`config.mk`:
```
export PLATFORM = ihp-sg13g2
export DESIGN_NAME = demux_channel_scheduler_flat
export DESIGN_NICKNAME = d
export VERILOG_FILES = /design/src/rtl/demux_channel_scheduler_if.sv /design/src/rtl/demux_channel_scheduler.sv /design/src/flat_wrapper.sv
export SDC_FILE = /design/constraint.sdc
export NUM_CORES = 1
export LEC_CHECK = 0
export BUFFER_PORTS_ARGS = -buffer_cell sg13g2_buf_2
export CELL_PAD_IN_SITES_DETAIL_PLACEMENT = 1
export CELL_PAD_IN_SITES_GLOBAL_PLACEMENT = 1
export CORE_MARGIN = 22
export CORE_UTILIZATION = 45
export DETAILED_ROUTE_END_ITERATION = 6
export GPL_TIMING_DRIVEN = 0
export MAX_ROUTING_LAYER = Metal4
export PLACE_DENSITY_LB_ADDON = 0.1
export RECOVER_POWER = 25
export SETUP_SLACK_MARGIN = 0.4
export SYNTH_ARGS = -nofsm -noshare
export SYNTH_HDL_FRONTEND = slang
export SYNTH_SLANG_ARGS = --single-unit
```
`constraint.sdc`:
```
create_clock -name clk -period 1.5 [get_ports clk]
set_clock_uncertainty 0.15 [all_clocks]
set_input_delay 0.075 -clock clk [delete_from_list [all_inputs] [get_ports clk]]
set_output_delay 0.075 -clock clk [all_outputs]
set_load 0.02 [all_outputs]
```
`src/rtl/demux_channel_scheduler_if.sv`:
```
// Control and data signals between the channel scheduler and its controller/demux.
// The scheduler takes the slave side; the host side takes master.
interface demux_channel_scheduler_if;
   logic       start;
   logic       stop;
   logic       cont;
   logic [7:0] ch_mask;
   logic       data_in;
   logic       s0;
   logic       s1;
   logic       s2;
   logic       a;
   logic       route_en;
   logic       busy;
   logic       done;

   modport master (
      output start, stop, cont, ch_mask, data_in,
      input  s0, s1, s2, a, route_en, busy, done
   );

   modport slave (
      input  start, stop, cont, ch_mask, data_in,
      output s0, s1, s2, a, route_en, busy, done
   );
endinterface

```
`src/rtl/demux_channel_scheduler.sv`:
```
// Time-shares a 1:8 demux: visits each enabled channel in ascending order for DWELL
// cycles, with a one-cycle gap (data gated off) whenever the selects move.
module demux_channel_scheduler #(
   parameter int unsigned DWELL = 4,
   parameter int unsigned CNT_W = 8
) (
   input logic                          clk,
   input logic                          rst,
   demux_channel_scheduler_if.slave     bus
);

   typedef enum logic [1:0] {StIdle, StScan, StGap, StDone} state_e;

   state_e             state_q, state_d;
   logic [2:0]         sel_q, sel_d;
   logic [CNT_W-1:0]   cnt_q, cnt_d;
   logic [7:0]         mask_q, mask_d;
   logic               cont_q, cont_d;

   logic [2:0]         lo_in, lo_q, nxt_idx;
   logic               has_next;

   function automatic logic [2:0] lowest(input logic [7:0] m);
      logic [2:0] lo;
      lo = 3'd0;
      for (int i = 7; i >= 0; i--) begin
         if (m[i]) lo = 3'(i);
      end
      return lo;
   endfunction

   always_comb begin
      lo_in    = lowest(bus.ch_mask);
      lo_q     = lowest(mask_q);
      nxt_idx  = sel_q;
      has_next = 1'b0;
      // Descending sweep leaves the smallest enabled index above the current one.
      for (int i = 7; i >= 0; i--) begin
         if (mask_q[i] && (3'(i) > sel_q)) begin
            nxt_idx  = 3'(i);
            has_next = 1'b1;
         end
      end
   end

   always_comb begin
      state_d = state_q;
      sel_d   = sel_q;
      cnt_d   = cnt_q;
      mask_d  = mask_q;
      cont_d  = cont_q;
      unique case (state_q)
         StIdle: begin
            if (bus.start && (bus.ch_mask != 8'h00)) begin
               mask_d  = bus.ch_mask;
               cont_d  = bus.cont;
               sel_d   = lo_in;
               cnt_d   = '0;
               state_d = StScan;
            end
         end
         StScan: begin
            cnt_d = cnt_q + 1'b1;
            if (bus.stop) begin
               state_d = StIdle;
            end else if (cnt_q == CNT_W'(DWELL - 1)) begin
               if (has_next) begin
                  sel_d   = nxt_idx;
                  state_d = StGap;
               end else if (cont_q) begin
                  sel_d   = lo_q;
                  state_d = StGap;
               end else begin
                  state_d = StDone;
               end
            end
         end
         StGap: begin
            cnt_d = '0;
            if (bus.stop) state_d = StIdle;
            else          state_d = StScan;
         end
         StDone: begin
            state_d = StIdle;
         end
         default: state_d = StIdle;
      endcase
   end

   always_ff @(posedge clk) begin
      if (rst) begin
         state_q <= StIdle;
         sel_q   <= 3'd0;
         cnt_q   <= '0;
         mask_q  <= 8'h00;
         cont_q  <= 1'b0;
      end else begin
         state_q <= state_d;
         sel_q   <= sel_d;
         cnt_q   <= cnt_d;
         mask_q  <= mask_d;
         cont_q  <= cont_d;
      end
   end

   assign bus.s0       = sel_q[2];
   assign bus.s1       = sel_q[1];
   assign bus.s2       = sel_q[0];
   assign bus.a        = bus.data_in & (state_q == StScan);
   assign bus.route_en = (state_q == StScan);
   assign bus.busy     = (state_q == StScan) || (state_q == StGap);
   assign bus.done     = (state_q == StDone);

endmodule

```
`src/flat_wrapper.sv`:
```
// flat-port wrapper written by rule: the top's interface ports become plain ports
module demux_channel_scheduler_flat 
#(
   parameter int unsigned DWELL = 4,
   parameter int unsigned CNT_W = 8
)
  (clk, rst, bus_start, bus_stop, bus_cont, bus_ch_mask, bus_data_in, bus_s0, bus_s1, bus_s2, bus_a, bus_route_en, bus_busy, bus_done);
  demux_channel_scheduler_if bus_i ();
  input logic clk;
  input logic rst;
  input wire logic [$bits(bus_i.start)-1:0] bus_start;
  input wire logic [$bits(bus_i.stop)-1:0] bus_stop;
  input wire logic [$bits(bus_i.cont)-1:0] bus_cont;
  input wire logic [$bits(bus_i.ch_mask)-1:0] bus_ch_mask;
  input wire logic [$bits(bus_i.data_in)-1:0] bus_data_in;
  output wire logic [$bits(bus_i.s0)-1:0] bus_s0;
  output wire logic [$bits(bus_i.s1)-1:0] bus_s1;
  output wire logic [$bits(bus_i.s2)-1:0] bus_s2;
  output wire logic [$bits(bus_i.a)-1:0] bus_a;
  output wire logic [$bits(bus_i.route_en)-1:0] bus_route_en;
  output wire logic [$bits(bus_i.busy)-1:0] bus_busy;
  output wire logic [$bits(bus_i.done)-1:0] bus_done;
  assign bus_i.start = bus_start;
  assign bus_i.stop = bus_stop;
  assign bus_i.cont = bus_cont;
  assign bus_i.ch_mask = bus_ch_mask;
  assign bus_i.data_in = bus_data_in;
  assign bus_s0 = bus_i.s0;
  assign bus_s1 = bus_i.s1;
  assign bus_s2 = bus_i.s2;
  assign bus_a = bus_i.a;
  assign bus_route_en = bus_i.route_en;
  assign bus_busy = bus_i.busy;
  assign bus_done = bus_i.done;
  demux_channel_scheduler #(.DWELL(DWELL), .CNT_W(CNT_W)) u_core (.clk(clk), .rst(rst), .bus(bus_i));
endmodule
```
==> results of run 1 <==
-- tightest hold or removal path: cells and delay by family --
kind	cells	cell delay, ns
buf+inv	1	0.08
simple gates	1	0.07
mux	1	0.12
-- registers in the layout, indices dropped and copies added (netlist names) --
| signal | count |
|---|---|
| u_core.sel_q | 3 |
| u_core.cnt_q | 8 |
| u_core.cont_q | 1 |
| u_core.state_q | 2 |
| u_core.mask_q | 8 |
-- final timing paths --
path / start / end / depth (start not counted)
worst min register to register: u_core.cnt_q[4] / u_core.cnt_q[4] / 2
worst max register to register: u_core.cnt_q[1] / u_core.sel_q[1] / 6
worst max-delay path: u_core.cnt_q[1] / u_core.sel_q[1] / 6
worst min-delay path: bus_ch_mask[6] / u_core.mask_q[6] / 3
-- layout make-up --
type                            instances  area [µm²]
Fill cell                             417        1960
Multi-Input combinational cell        142        1510
Sequential cell                        22        1100
Timing Repair Buffer                   73         816
Tie cell                               22         160
Buffer                                  5        92.5
Inverter                               14        81.6
Clock buffer                            5        72.6
Clock inverter                          2        10.9
-- cell families after synthesis --
kind of cell           Yosys count  share of synthesized area
AO/OA/AOI/OAI                   55                      0.215
XOR/XNOR                         1                    0.00545
buffers and inverters           19                     0.0518
flip-flops                      22                      0.405
multiplexers                     6                     0.0409
other                            1                    0.00273
AND/OR/NAND/NOR                 80                      0.279
-- metal layers --
layer	global-route usage	share of wire	vias to the layer above	wire length [µm]
Metal2	0.204	0.59	845	4980
Metal5	-	0	-	0
Metal4	0.00303	0.096	0	808
Metal1	-	-	843	-
Metal3	0.0766	0.31	101	2640
-- per-stage QoR --
stage                     instances  setup TNS, ns  power (W)  setup WS [ns]
after global placement          225              0    0.00104          0.148
after CTS                       268              0    0.00137          0.198
after global routing            285        -0.0297    0.00148        -0.0297
final                           285              0    0.00143         0.0392
after floorplan                 205              0   0.000988          0.308
after detailed placement        231              0    0.00106         0.0649
-- what timing repair did --
action | CTS | global route
gates resized for setup | 31 | 27
endpoints found under the hold margin | 7 | 0
endpoints found under the setup margin | 20 | 18
setup buffers | 24 | 17
pin swaps | 10 | 19
hold buffers | 6 | 0
-- cells in the final DEF (no fill, tap or decap), types with 8 or more instances in the layout --
master    netlist  final
a21oi_1        21     16
a21oi_2         3      8
and2_1         15     14
buf_1           2     40
buf_2           1     20
buf_8           1      8
dfrbpq_1       22     11
dfrbpq_2        0     11
inv_1          14     15
nor2_1         24     19
o21ai_1        16     16
tiehi           1     22
-- Yosys cell counts, types with 4 or more instances --
master	number	area share
nand3_1	4	0.014
nor3_1	5	0.017
nor2b_1	4	0.014
nand2_1	4	0.011
nor2_1	24	0.065
dfrbpq_1	22	0.40
inv_1	14	0.029
a21o_1	7	0.033
nand2b_1	8	0.027
a21oi_1	21	0.072
mux2_1	6	0.041
a221oi_1	5	0.027
o21ai_1	16	0.055
and2_1	15	0.051
-- power breakdown --
group	switching (W)	internal, W
clock	0.000139	0.000127
sequential	0.0000175	0.000826
combinational	0.000160	0.000157
total	0.000317	0.00111
==> summary.md, run 1 <==
| Metric | Value |
|---|---|
| Status | complete, no violations |
| CP cell instances | nand2_1, nor2_1, a22oi_1, a21oi_2, nand3b_1, a21oi_2 |
| Fin. Hold Viols | 0 |
| ANT cells | 0 |
| Area growth syn-to-layout | 44.4% |
| PwrDens | ~370 mW/mm² |
| Total core area | just under 0.006 mm² |
| CP max stage delay | 0.23 ns |
| CTS Sinks | 22 |
| Post-Syn Instances | 184 |
| First-pass GRT wire length | ~11 mm |
| Crit-path max FO | 6 |
| First drt pass iteration count | 4 |
| Final worst path period share | 0.974 |
| FMAX | 0.685 GHz |
| DIE HEIGHT | 121 µm |
| Die ar. | 0.0146 mm² |
| Vias after detailed routing | 1,789 |
| Starting DRT DRC Count | ~220 |
| Worst path most repeated cell | a21oi_2 |
| Delay-heaviest family, CP | simple AND/OR/NAND/NOR gates |
| Gpl congestion | slightly below 0.6 |
| Area of the mapped netlist | around 0.0027 mm² |
| Critical-path top delay cell | nor2_1 |
| H-Tree Depth | 2 |
| Setup-failing EPs final | 0 |
| Post-route cell area | just under 0.004 mm² |
| Longest Clk Path Bufs | 2 |
| Clk root buf | buf_4 |
| Tapcells | 0 |
| CP Capture Type | flop |
| Initial Utilization | 0.458 |
| Worst hold path type | in2reg |
| Worst EP arrival | roughly 1.4 ns |
| WP buf/inv | 0 |
| Residual DRC | 0 |
| Total Routing Usage GR | 0.0926 |
| Clk Latency, worst-skew pair | between 0.15 and 0.2 ns |
| Detailed placer's ending HPWL | ~4.6 mm |
| Fin. max-slew vios | 0 |
| RSZ-0062 raised after global routing | true |
| FF+latch count, synth | 22 |
| Input/output buffers | 20 |
| Row count | 20 |
| Largest net degree at the start of global routing | 9 |
| GRT overflow | 0 |
| Min Hold Slack | 0.0300 ns |
| Least-Margin Pin Slew | between 0.2 and 0.25 ns |
| MaxCap Viol Count | 0 |
| DR WL/cell | 29.6 µm |
| Synth unique cells | 30 |
| Die W | ~120 µm |
| Placed inst area | about 0.0030 mm² |
| Leak Pwr | 112 nW |
| Vias in the first global route | ~1,600 |
| Post-route ant nets | 0 |
| Critical path data required time | 1.41 ns |
| Initial antenna violation count | 0 |
| CTS buffer count | 5 |
| Slew HR | 0.907 |
| Drt via density | between 6 and 7 |
| Worst reg-to-reg setup slack | approximately 0.04 ns |
| Post-Route WL | roughly 8.4 mm |
| Max-fanout violation count | 0 |
| Max VDD drop | around 2.6 mV |
| Minimum clock period | 1.46 ns |
| Post-synthesis sequential area ratio | 0.405 |
| Synth warn | 1 |
| Main synth FF type | dfrbpq_1 |
| CTS tree | done |
| Crit start category | flop |
| Share of layout cells above drive strength 1 | 0.253 |
| # IOs | 21 |
| Final Core Density | 0.662 |
| Worst-path clk slew | around 0.050 ns |
| Syn avg cell area | 14.5 µm² |
| Fin nets | 299 |
| WS Path Type | reg2reg |
Power figures use the tool's default switching activity.
==> run 2, diff against run 1 <==
Settings changed: PLACE_DENSITY_LB_ADDON 0.1 to 0.2.
==> summary.md, run 2 (synthesized netlist as in run 1, its figures left out) <==
| Metric | Value |
|---|---|
| Crit-path max FO | 4 (was 6) |
| Worst Slack Setup Final | 0.0502 ns (was 0.0392 ns) |
| Max VDD drop | 2.87 mV (was 2.58 mV) |
| Multi-input gate area | 0.00156 mm² (was 0.00151 mm²) |
| Leak Pwr | 102 nW (was 112 nW) |
| DR WL/cell | 32.6 µm (was 29.6 µm) |
| Share of layout cells above drive strength 1 | 0.276 (was 0.253) |
| Input/output buffers | 20 (unchanged) |
| Initial antenna violation count | 0 (unchanged) |
| Worst-path clk slew | 0.06 ns (was 0.05 ns) |
| CTS tree | done (unchanged) |
| Final TNS setup | 0 ns (unchanged) |
| Commonest non-fill, non-tap cells in the layout | buf_1, buf_2, tiehi, o21ai_1, inv_1 (was buf_1, tiehi, buf_2, nor2_1) |
| Total Routing Usage GR | 0.118 (was 0.0926) |
| H-Tree Depth | 2 (unchanged) |
| ANT cells | 0 (unchanged) |
| CP max stage delay | 0.23 ns (about the same) |
| Fin nets | 318 (was 299) |
| Residual DRC | 0 (unchanged) |
| Status | complete, no violations (unchanged) |
| GRT overflow | 0 (unchanged) |
| WS Path Type | reg2reg (unchanged) |
| Commonest non-fill, non-tap cell in the layout | buf_1 (unchanged) |
| Drt via density | 6.65 (was 6.28) |
| Tapcells | 0 (unchanged) |
| Minimum clock period | 1.45 ns (was 1.46 ns) |
| # IOs | 21 (unchanged) |
| PwrDens | 366 mW/mm² (was 371 mW/mm²) |
| CTS buffer count | 5 (unchanged) |
| Worst Hold Path Cells | 3 (unchanged) |
| CP cell instances | or2_1, and2_1, nor4_2, buf_2, nand2b_1, a21o_1, a21oi_2 (was nand2_1, nor2_1, a22oi_1, a21oi_2, nand3b_1, a21oi_2) |
| Critical-path top delay cell | dfrbpq_1 (was nor2_1) |
| Number of fill cells in the layout | 411 (was 417) |
| Post-Route WL | 9.92 mm (was 8.43 mm) |
| Reg2reg path depth | 7 (was 6) |
| Inst Count DP | 231 (unchanged) |
| Register area | 0.00110 mm² (about the same) |
| Vias in the first global route | 1,858 (was 1,602) |
| Gpl congestion | 0.575 (was 0.581) |
| Dpl ws | 0.0827 ns (was 0.0649 ns) |
| Fin. max-slew vios | 0 (unchanged) |
| Finished Layout Cells | 304 (was 285) |
| Biggest regs | u_core.cnt_q x8, u_core.mask_q x8, u_core.sel_q x3 (unchanged) |
| Post-route ant nets | 0 (unchanged) |
| Crit start category | flop (unchanged) |
| Longest Clk Path Bufs | 2 (unchanged) |
| FMAX | 0.690 GHz (was 0.685 GHz) |
| Fin. Hold Viols | 0 (unchanged) |
| CTS Sinks | 22 (unchanged) |
| Worst reg-to-reg setup slack | 0.05 ns (was 0.04 ns) |
| Die ar. | 0.0146 mm² (unchanged) |
| Total core area | 0.00581 mm² (unchanged) |
| Vias after detailed routing | 2,022 (was 1,789) |
| Detailed placer's ending HPWL | 4.96 mm (was 4.61 mm) |
| Final Core Density | 0.688 (was 0.662) |
| First drt pass iteration count | 4 (unchanged) |
| Clk root buf | buf_4 (unchanged) |
| Die W | 121 µm (unchanged) |
| Slew HR | 0.896 (was 0.907) |
| Max-fanout violation count | 0 (unchanged) |
| Least-Margin Pin Slew | 0.261 ns (was 0.234 ns) |
| Final worst path period share | 0.967 (was 0.974) |
| Setup-failing EPs final | 0 (unchanged) |
| MaxCap Viol Count | 0 (unchanged) |
| Row count | 20 (unchanged) |
| RSZ-0062 raised after global routing | true (unchanged) |
| DIE HEIGHT | 121 µm (unchanged) |
| First-pass GRT wire length | 13.3 mm (was 10.5 mm) |
| Initial Utilization | 0.458 (unchanged) |
| Area growth syn-to-layout | 50.1% (was 44.4%) |
| Clk Latency, worst-skew pair | 0.20 ns (was 0.19 ns) |
| CP Capture Type | flop (unchanged) |
| Largest net degree at the start of global routing | 9 (unchanged) |
| Starting DRT DRC Count | 207 (was 216) |
| Worst hold path type | in2reg (unchanged) |
| Critical path data required time | 1.43 ns (was 1.41 ns) |
| Worst EP arrival | 1.38 ns (was 1.37 ns) |
run 2: changes by cell type in the layout (fill, tap and decap cells not counted), moves of 2 or more:
cell / change
buf_2: +2
nor2_2: +5
nor2_1: -5
a21oi_2: +3
buf_4: +3
buf_1: +16
a21oi_1: -3
run 2: critical path: cells and delay by family, from the launching register on:
family	cells	cell delay [ns]
compound gates	2	0.24
simple gates	4	0.57
flops	1	0.23
buf+inv	1	0.13
run 2: through the flow:
step                      hold slack [ns]  area (µm²)  total power [W]
after floorplan                   -0.0163        2820         0.000988
after global placement             0.0782        3000          0.00104
after detailed placement           0.0777        3040          0.00106
after CTS                         0.00422        3710          0.00138
after global routing             -0.00537        4000          0.00151
final                             0.00195        4000          0.00146
run 2: final timing paths:
path / start / end
worst max register to register: u_core.mask_q[5] / u_core.state_q[0]
worst min register to register: u_core.sel_q[2] / u_core.sel_q[2]
worst min-delay path: rst / u_core.mask_q[2]
worst max-delay path: u_core.mask_q[5] / u_core.state_q[0]
run 2: what timing repair did:
action / in CTS / in global routing
setup endpoints to repair: 20 / 23
endpoints found under the hold margin: 5 / 0
setup buffers: 41 / 19
hold buffers: 6 / 0
resized for setup: 35 / 30
pin swaps: 19 / 14
run 2: area by class of cell:
cell class / instances / share of cell area
Sequential cell: 22 / 0.274
Buffer: 5 / 0.0250
Tie cell: 22 / 0.0400
Timing Repair Buffer: 92 / 0.230
Inverter: 14 / 0.0204
Clock inverter: 2 / 0.00272
Clock buffer: 5 / 0.0182
Multi-Input combinational cell: 142 / 0.390
run 2: layer usage:
metal / part of all wire / GRT usage / routed length [µm]
Metal4: 0.14 / 0.00639 / 1360
Metal3: 0.34 / 0.102 / 3380
Metal2: 0.52 / 0.252 / 5180
Metal5: 0 / - / 0
run 2: where the power goes:
| group | internal, W | total [W] | switching, W |
|---|---|---|---|
| registers | 0.000824 | 0.000844 | 0.0000201 |
| logic | 0.000164 | 0.000341 | 0.000177 |
| clock network | 0.000127 | 0.000279 | 0.000152 |
==> run 3, diff against run 2 <==
Settings changed: CELL_PAD_IN_SITES_DETAIL_PLACEMENT 1 to 0.
==> summary.md, run 3 (synthesized netlist as in run 1, its figures left out) <==
| Metric | Value |
|---|---|
| Commonest non-fill, non-tap cells in the layout | buf_1, tiehi, buf_2, nor2_1, o21ai_1 (was buf_1, buf_2, tiehi, o21ai_1, inv_1) |
| Commonest non-fill, non-tap cell in the layout | buf_1 (unchanged) |
| Post-Route WL | 6.29 mm (was 9.92 mm) |
| Failing checks | negative hold slack |
| PwrDens | 371 mW/mm² (was 366 mW/mm²) |
| Worst hold path type | in2reg (unchanged) |
| Initial antenna violation count | 0 (unchanged) |
| H-Tree Depth | 2 (unchanged) |
| Critical path endpoint | u_core.sel_q[1] (was u_core.state_q[0]) |
| Sw frac | 0.214 (was 0.238) |
| Slew HR | 0.906 (was 0.896) |
| First drt pass iteration count | 4 (unchanged) |
| Final worst path period share | 0.871 (was 0.967) |
| CP max stage delay | 0.22 ns (was 0.23 ns) |
| MaxCap Viol Count | 0 (unchanged) |
| Clk Latency, worst-skew pair | 0.19 ns (was 0.20 ns) |
| Fin. Hold Viols | 1 (was 0) |
| CP cell instances | or2_1, and2_1, nor4_2, a221oi_1, nand3b_1, a21oi_2 (was or2_1, and2_1, nor4_2, buf_2, nand2b_1, a21o_1, a21oi_2) |
| Comb pwr share | 0.206 (was 0.233) |
| Worst-path clk slew | 0.05 ns (was 0.06 ns) |
| Crit path from | u_core.mask_q[5] (unchanged) |
| Longest Clk Path Bufs | 2 (unchanged) |
| Total core area | 0.00581 mm² (unchanged) |
| Sequential share of power | 0.597 (was 0.577) |
| CTS buffer count | 5 (unchanged) |
| Critical path data required time | 1.41 ns (was 1.43 ns) |
| Crit start category | flop (unchanged) |
| Crit Reg-Reg Endpoint | u_core.sel_q[1] (was u_core.state_q[0]) |
| Initial Utilization | 0.458 (unchanged) |
| Top Layer Used | Metal4 (unchanged) |
| Worst Slack Setup Final | 0.194 ns (was 0.0502 ns) |
| ANT cells | 0 (unchanged) |
| Post-route ant nets | 0 (unchanged) |
| Fin nets | 299 (was 318) |
| Area growth syn-to-layout | 42.7% (was 50.1%) |
| Placed inst area | 0.00304 mm² (unchanged) |
| Row count | 20 (unchanged) |
| Setup-failing EPs final | 0 (unchanged) |
| DIE HEIGHT | 121 µm (unchanged) |
| CP Capture Type | flop (unchanged) |
| Final TNS setup | 0 ns (unchanged) |
| Clock power frac | 0.197 (was 0.191) |
| DR WL/cell | 22.0 µm (was 32.6 µm) |
| Die ar. | 0.0146 mm² (unchanged) |
| First-pass GRT wire length | 9.72 mm (was 13.3 mm) |
| Clk root buf | buf_4 (unchanged) |
| Vias in the first global route | 1,554 (was 1,858) |
| Metal2 wire length | 3.71 mm (was 5.18 mm) |
| Biggest regs | u_core.cnt_q x8, u_core.mask_q x8, u_core.sel_q x3 (unchanged) |
| Dpl ws | 0.0886 ns (was 0.0827 ns) |
| Worst EP arrival | 1.22 ns (was 1.38 ns) |
| GRT overflow | 0 (unchanged) |
| Reg2reg start | u_core.mask_q[5] (unchanged) |
| Total Routing Usage GR | 0.0838 (was 0.118) |
| Least-Margin Pin Slew | 0.235 ns (was 0.261 ns) |
| Gpl congestion | 0.575 (unchanged) |
| Largest net degree at the start of global routing | 9 (unchanged) |
| Min Hold Slack | -0.00165 ns (was 0.00195 ns) |
| Max VDD drop | 3.15 mV (was 2.87 mV) |
| Reg2reg path depth | 6 (was 7) |
| RSZ-0062 raised after global routing | true (unchanged) |
| Post-route cell area | 0.00380 mm² (was 0.00400 mm²) |
| Tapcells | 0 (unchanged) |
| Critical-path top delay cell | nor4_2 (was dfrbpq_1) |
| Net Switching | 0.000301 W (was 0.000349 W) |
| CTS tree | done (unchanged) |
| Input/output buffers | 20 (unchanged) |
| Crit-path max FO | 4 (unchanged) |
| Minimum clock period | 1.31 ns (was 1.45 ns) |
| Leak Pwr | 152 nW (was 102 nW) |
| Drt via density | 5.79 (was 6.65) |
| Detailed placer's ending HPWL | 4.32 mm (was 4.96 mm) |
| Die W | 121 µm (unchanged) |
| FMAX | 0.766 GHz (was 0.690 GHz) |
| Number of fill cells in the layout | 299 (was 411) |
| Fin. max-slew vios | 0 (unchanged) |
| Power, Total | 0.00141 W (was 0.00146 W) |
| Vias after detailed routing | 1,657 (was 2,022) |
| Starting DRT DRC Count | 152 (was 207) |
| # IOs | 21 (unchanged) |
| Share of layout cells above drive strength 1 | 0.245 (was 0.276) |
| Residual DRC | 0 (unchanged) |
| Metal3 wire length | 2.25 mm (was 3.38 mm) |
| CTS Sinks | 22 (unchanged) |
| Internal | 0.00111 W (was 0.00112 W) |
| Worst reg-to-reg setup slack | 0.19 ns (was 0.05 ns) |
| Metal4 Wirelength | 337 µm (was 1.36 mm) |
| Max-fanout violation count | 0 (unchanged) |
| WS Path Type | reg2reg (unchanged) |
| Status | finished with violations (was complete, no violations) |
-- run 3: cell count changes in the layout (fill, tap and decap cells not counted), sizes merged --
cell | before | now
buf | 96 | 78
-- run 3: how the worst min path moves through the flow --
| stage | startpoint | endpoint | slack, ns | cells past startpoint |
|---|---|---|---|---|
| 6_report | bus_cont | u_core.cont_q | -0.002 | 3 |
| 2_1_floorplan | rst | u_core.cnt_q[4] | -0.02 | 1 |
| 3_3_place_gp | rst | u_core.cnt_q[4] | 0.08 | 2 |
| 4_1_cts | bus_cont | u_core.cont_q | 0.005 | 3 |
| 3_5_place_dp | rst | u_core.cnt_q[4] | 0.07 | 2 |
| 5_1_grt | bus_cont | u_core.cont_q | 0.001 | 3 |
-- run 3: layout make-up --
| type | instances | area, µm² | area share |
|---|---|---|---|
| plain buffers | 5 | 99.8 | 0.0263 |
| clock inverters | 2 | 10.9 | 0.00287 |
| clock buffers | 6 | 79.8 | 0.0210 |
| tie cells | 22 | 160 | 0.0420 |
| multi-input cells | 142 | 1530 | 0.402 |
| flip-flops and latches | 22 | 1090 | 0.288 |
| inverters | 14 | 78.0 | 0.0205 |
| repair buffers | 73 | 751 | 0.198 |
-- run 3: power groups by stage --
| stage | registers, W | clock network [W] | logic (W) |
|---|---|---|---|
| 3_5_place_dp | 0.000853 | 0 | 0.000200 |
| 6_report | 0.000841 | 0.000277 | 0.000289 |
| 3_3_place_gp | 0.000854 | 0 | 0.000191 |
| 4_1_cts | 0.000842 | 0.000286 | 0.000259 |
| 2_1_floorplan | 0.000851 | 0 | 0.000137 |
| 5_1_grt | 0.000842 | 0.000308 | 0.000313 |
-- run 3: layer usage --
metal | global-route usage | vias up
Metal3 | 0.0778 | 78
Metal5 | - | -
Metal4 | 0 | 0
Metal2 | 0.176 | 736
Metal1 | - | 843
-- run 3: critical path, delay by kind of cell, from the launching register on --
kind | cells | cell delay [ns]
AND/OR/NAND/NOR | 4 | 0.62
flip-flops | 1 | 0.21
AO/OA/AOI/OAI | 2 | 0.20
-- run 3: what timing repair did --
item	4_1_cts	5_1_grt
setup buffers	35	6
hold buffers	6	0
resized for setup	33	20
endpoints found under the setup margin	20	19
pin swaps	11	14
hold endpoints to repair	7	0
-- run 3: stage by stage --
stage	instances	utilization
2_1_floorplan	205	-
3_3_place_gp	225	0.517
3_5_place_dp	231	0.524
4_1_cts	280	0.626
5_1_grt	286	0.654
6_report	286	0.654
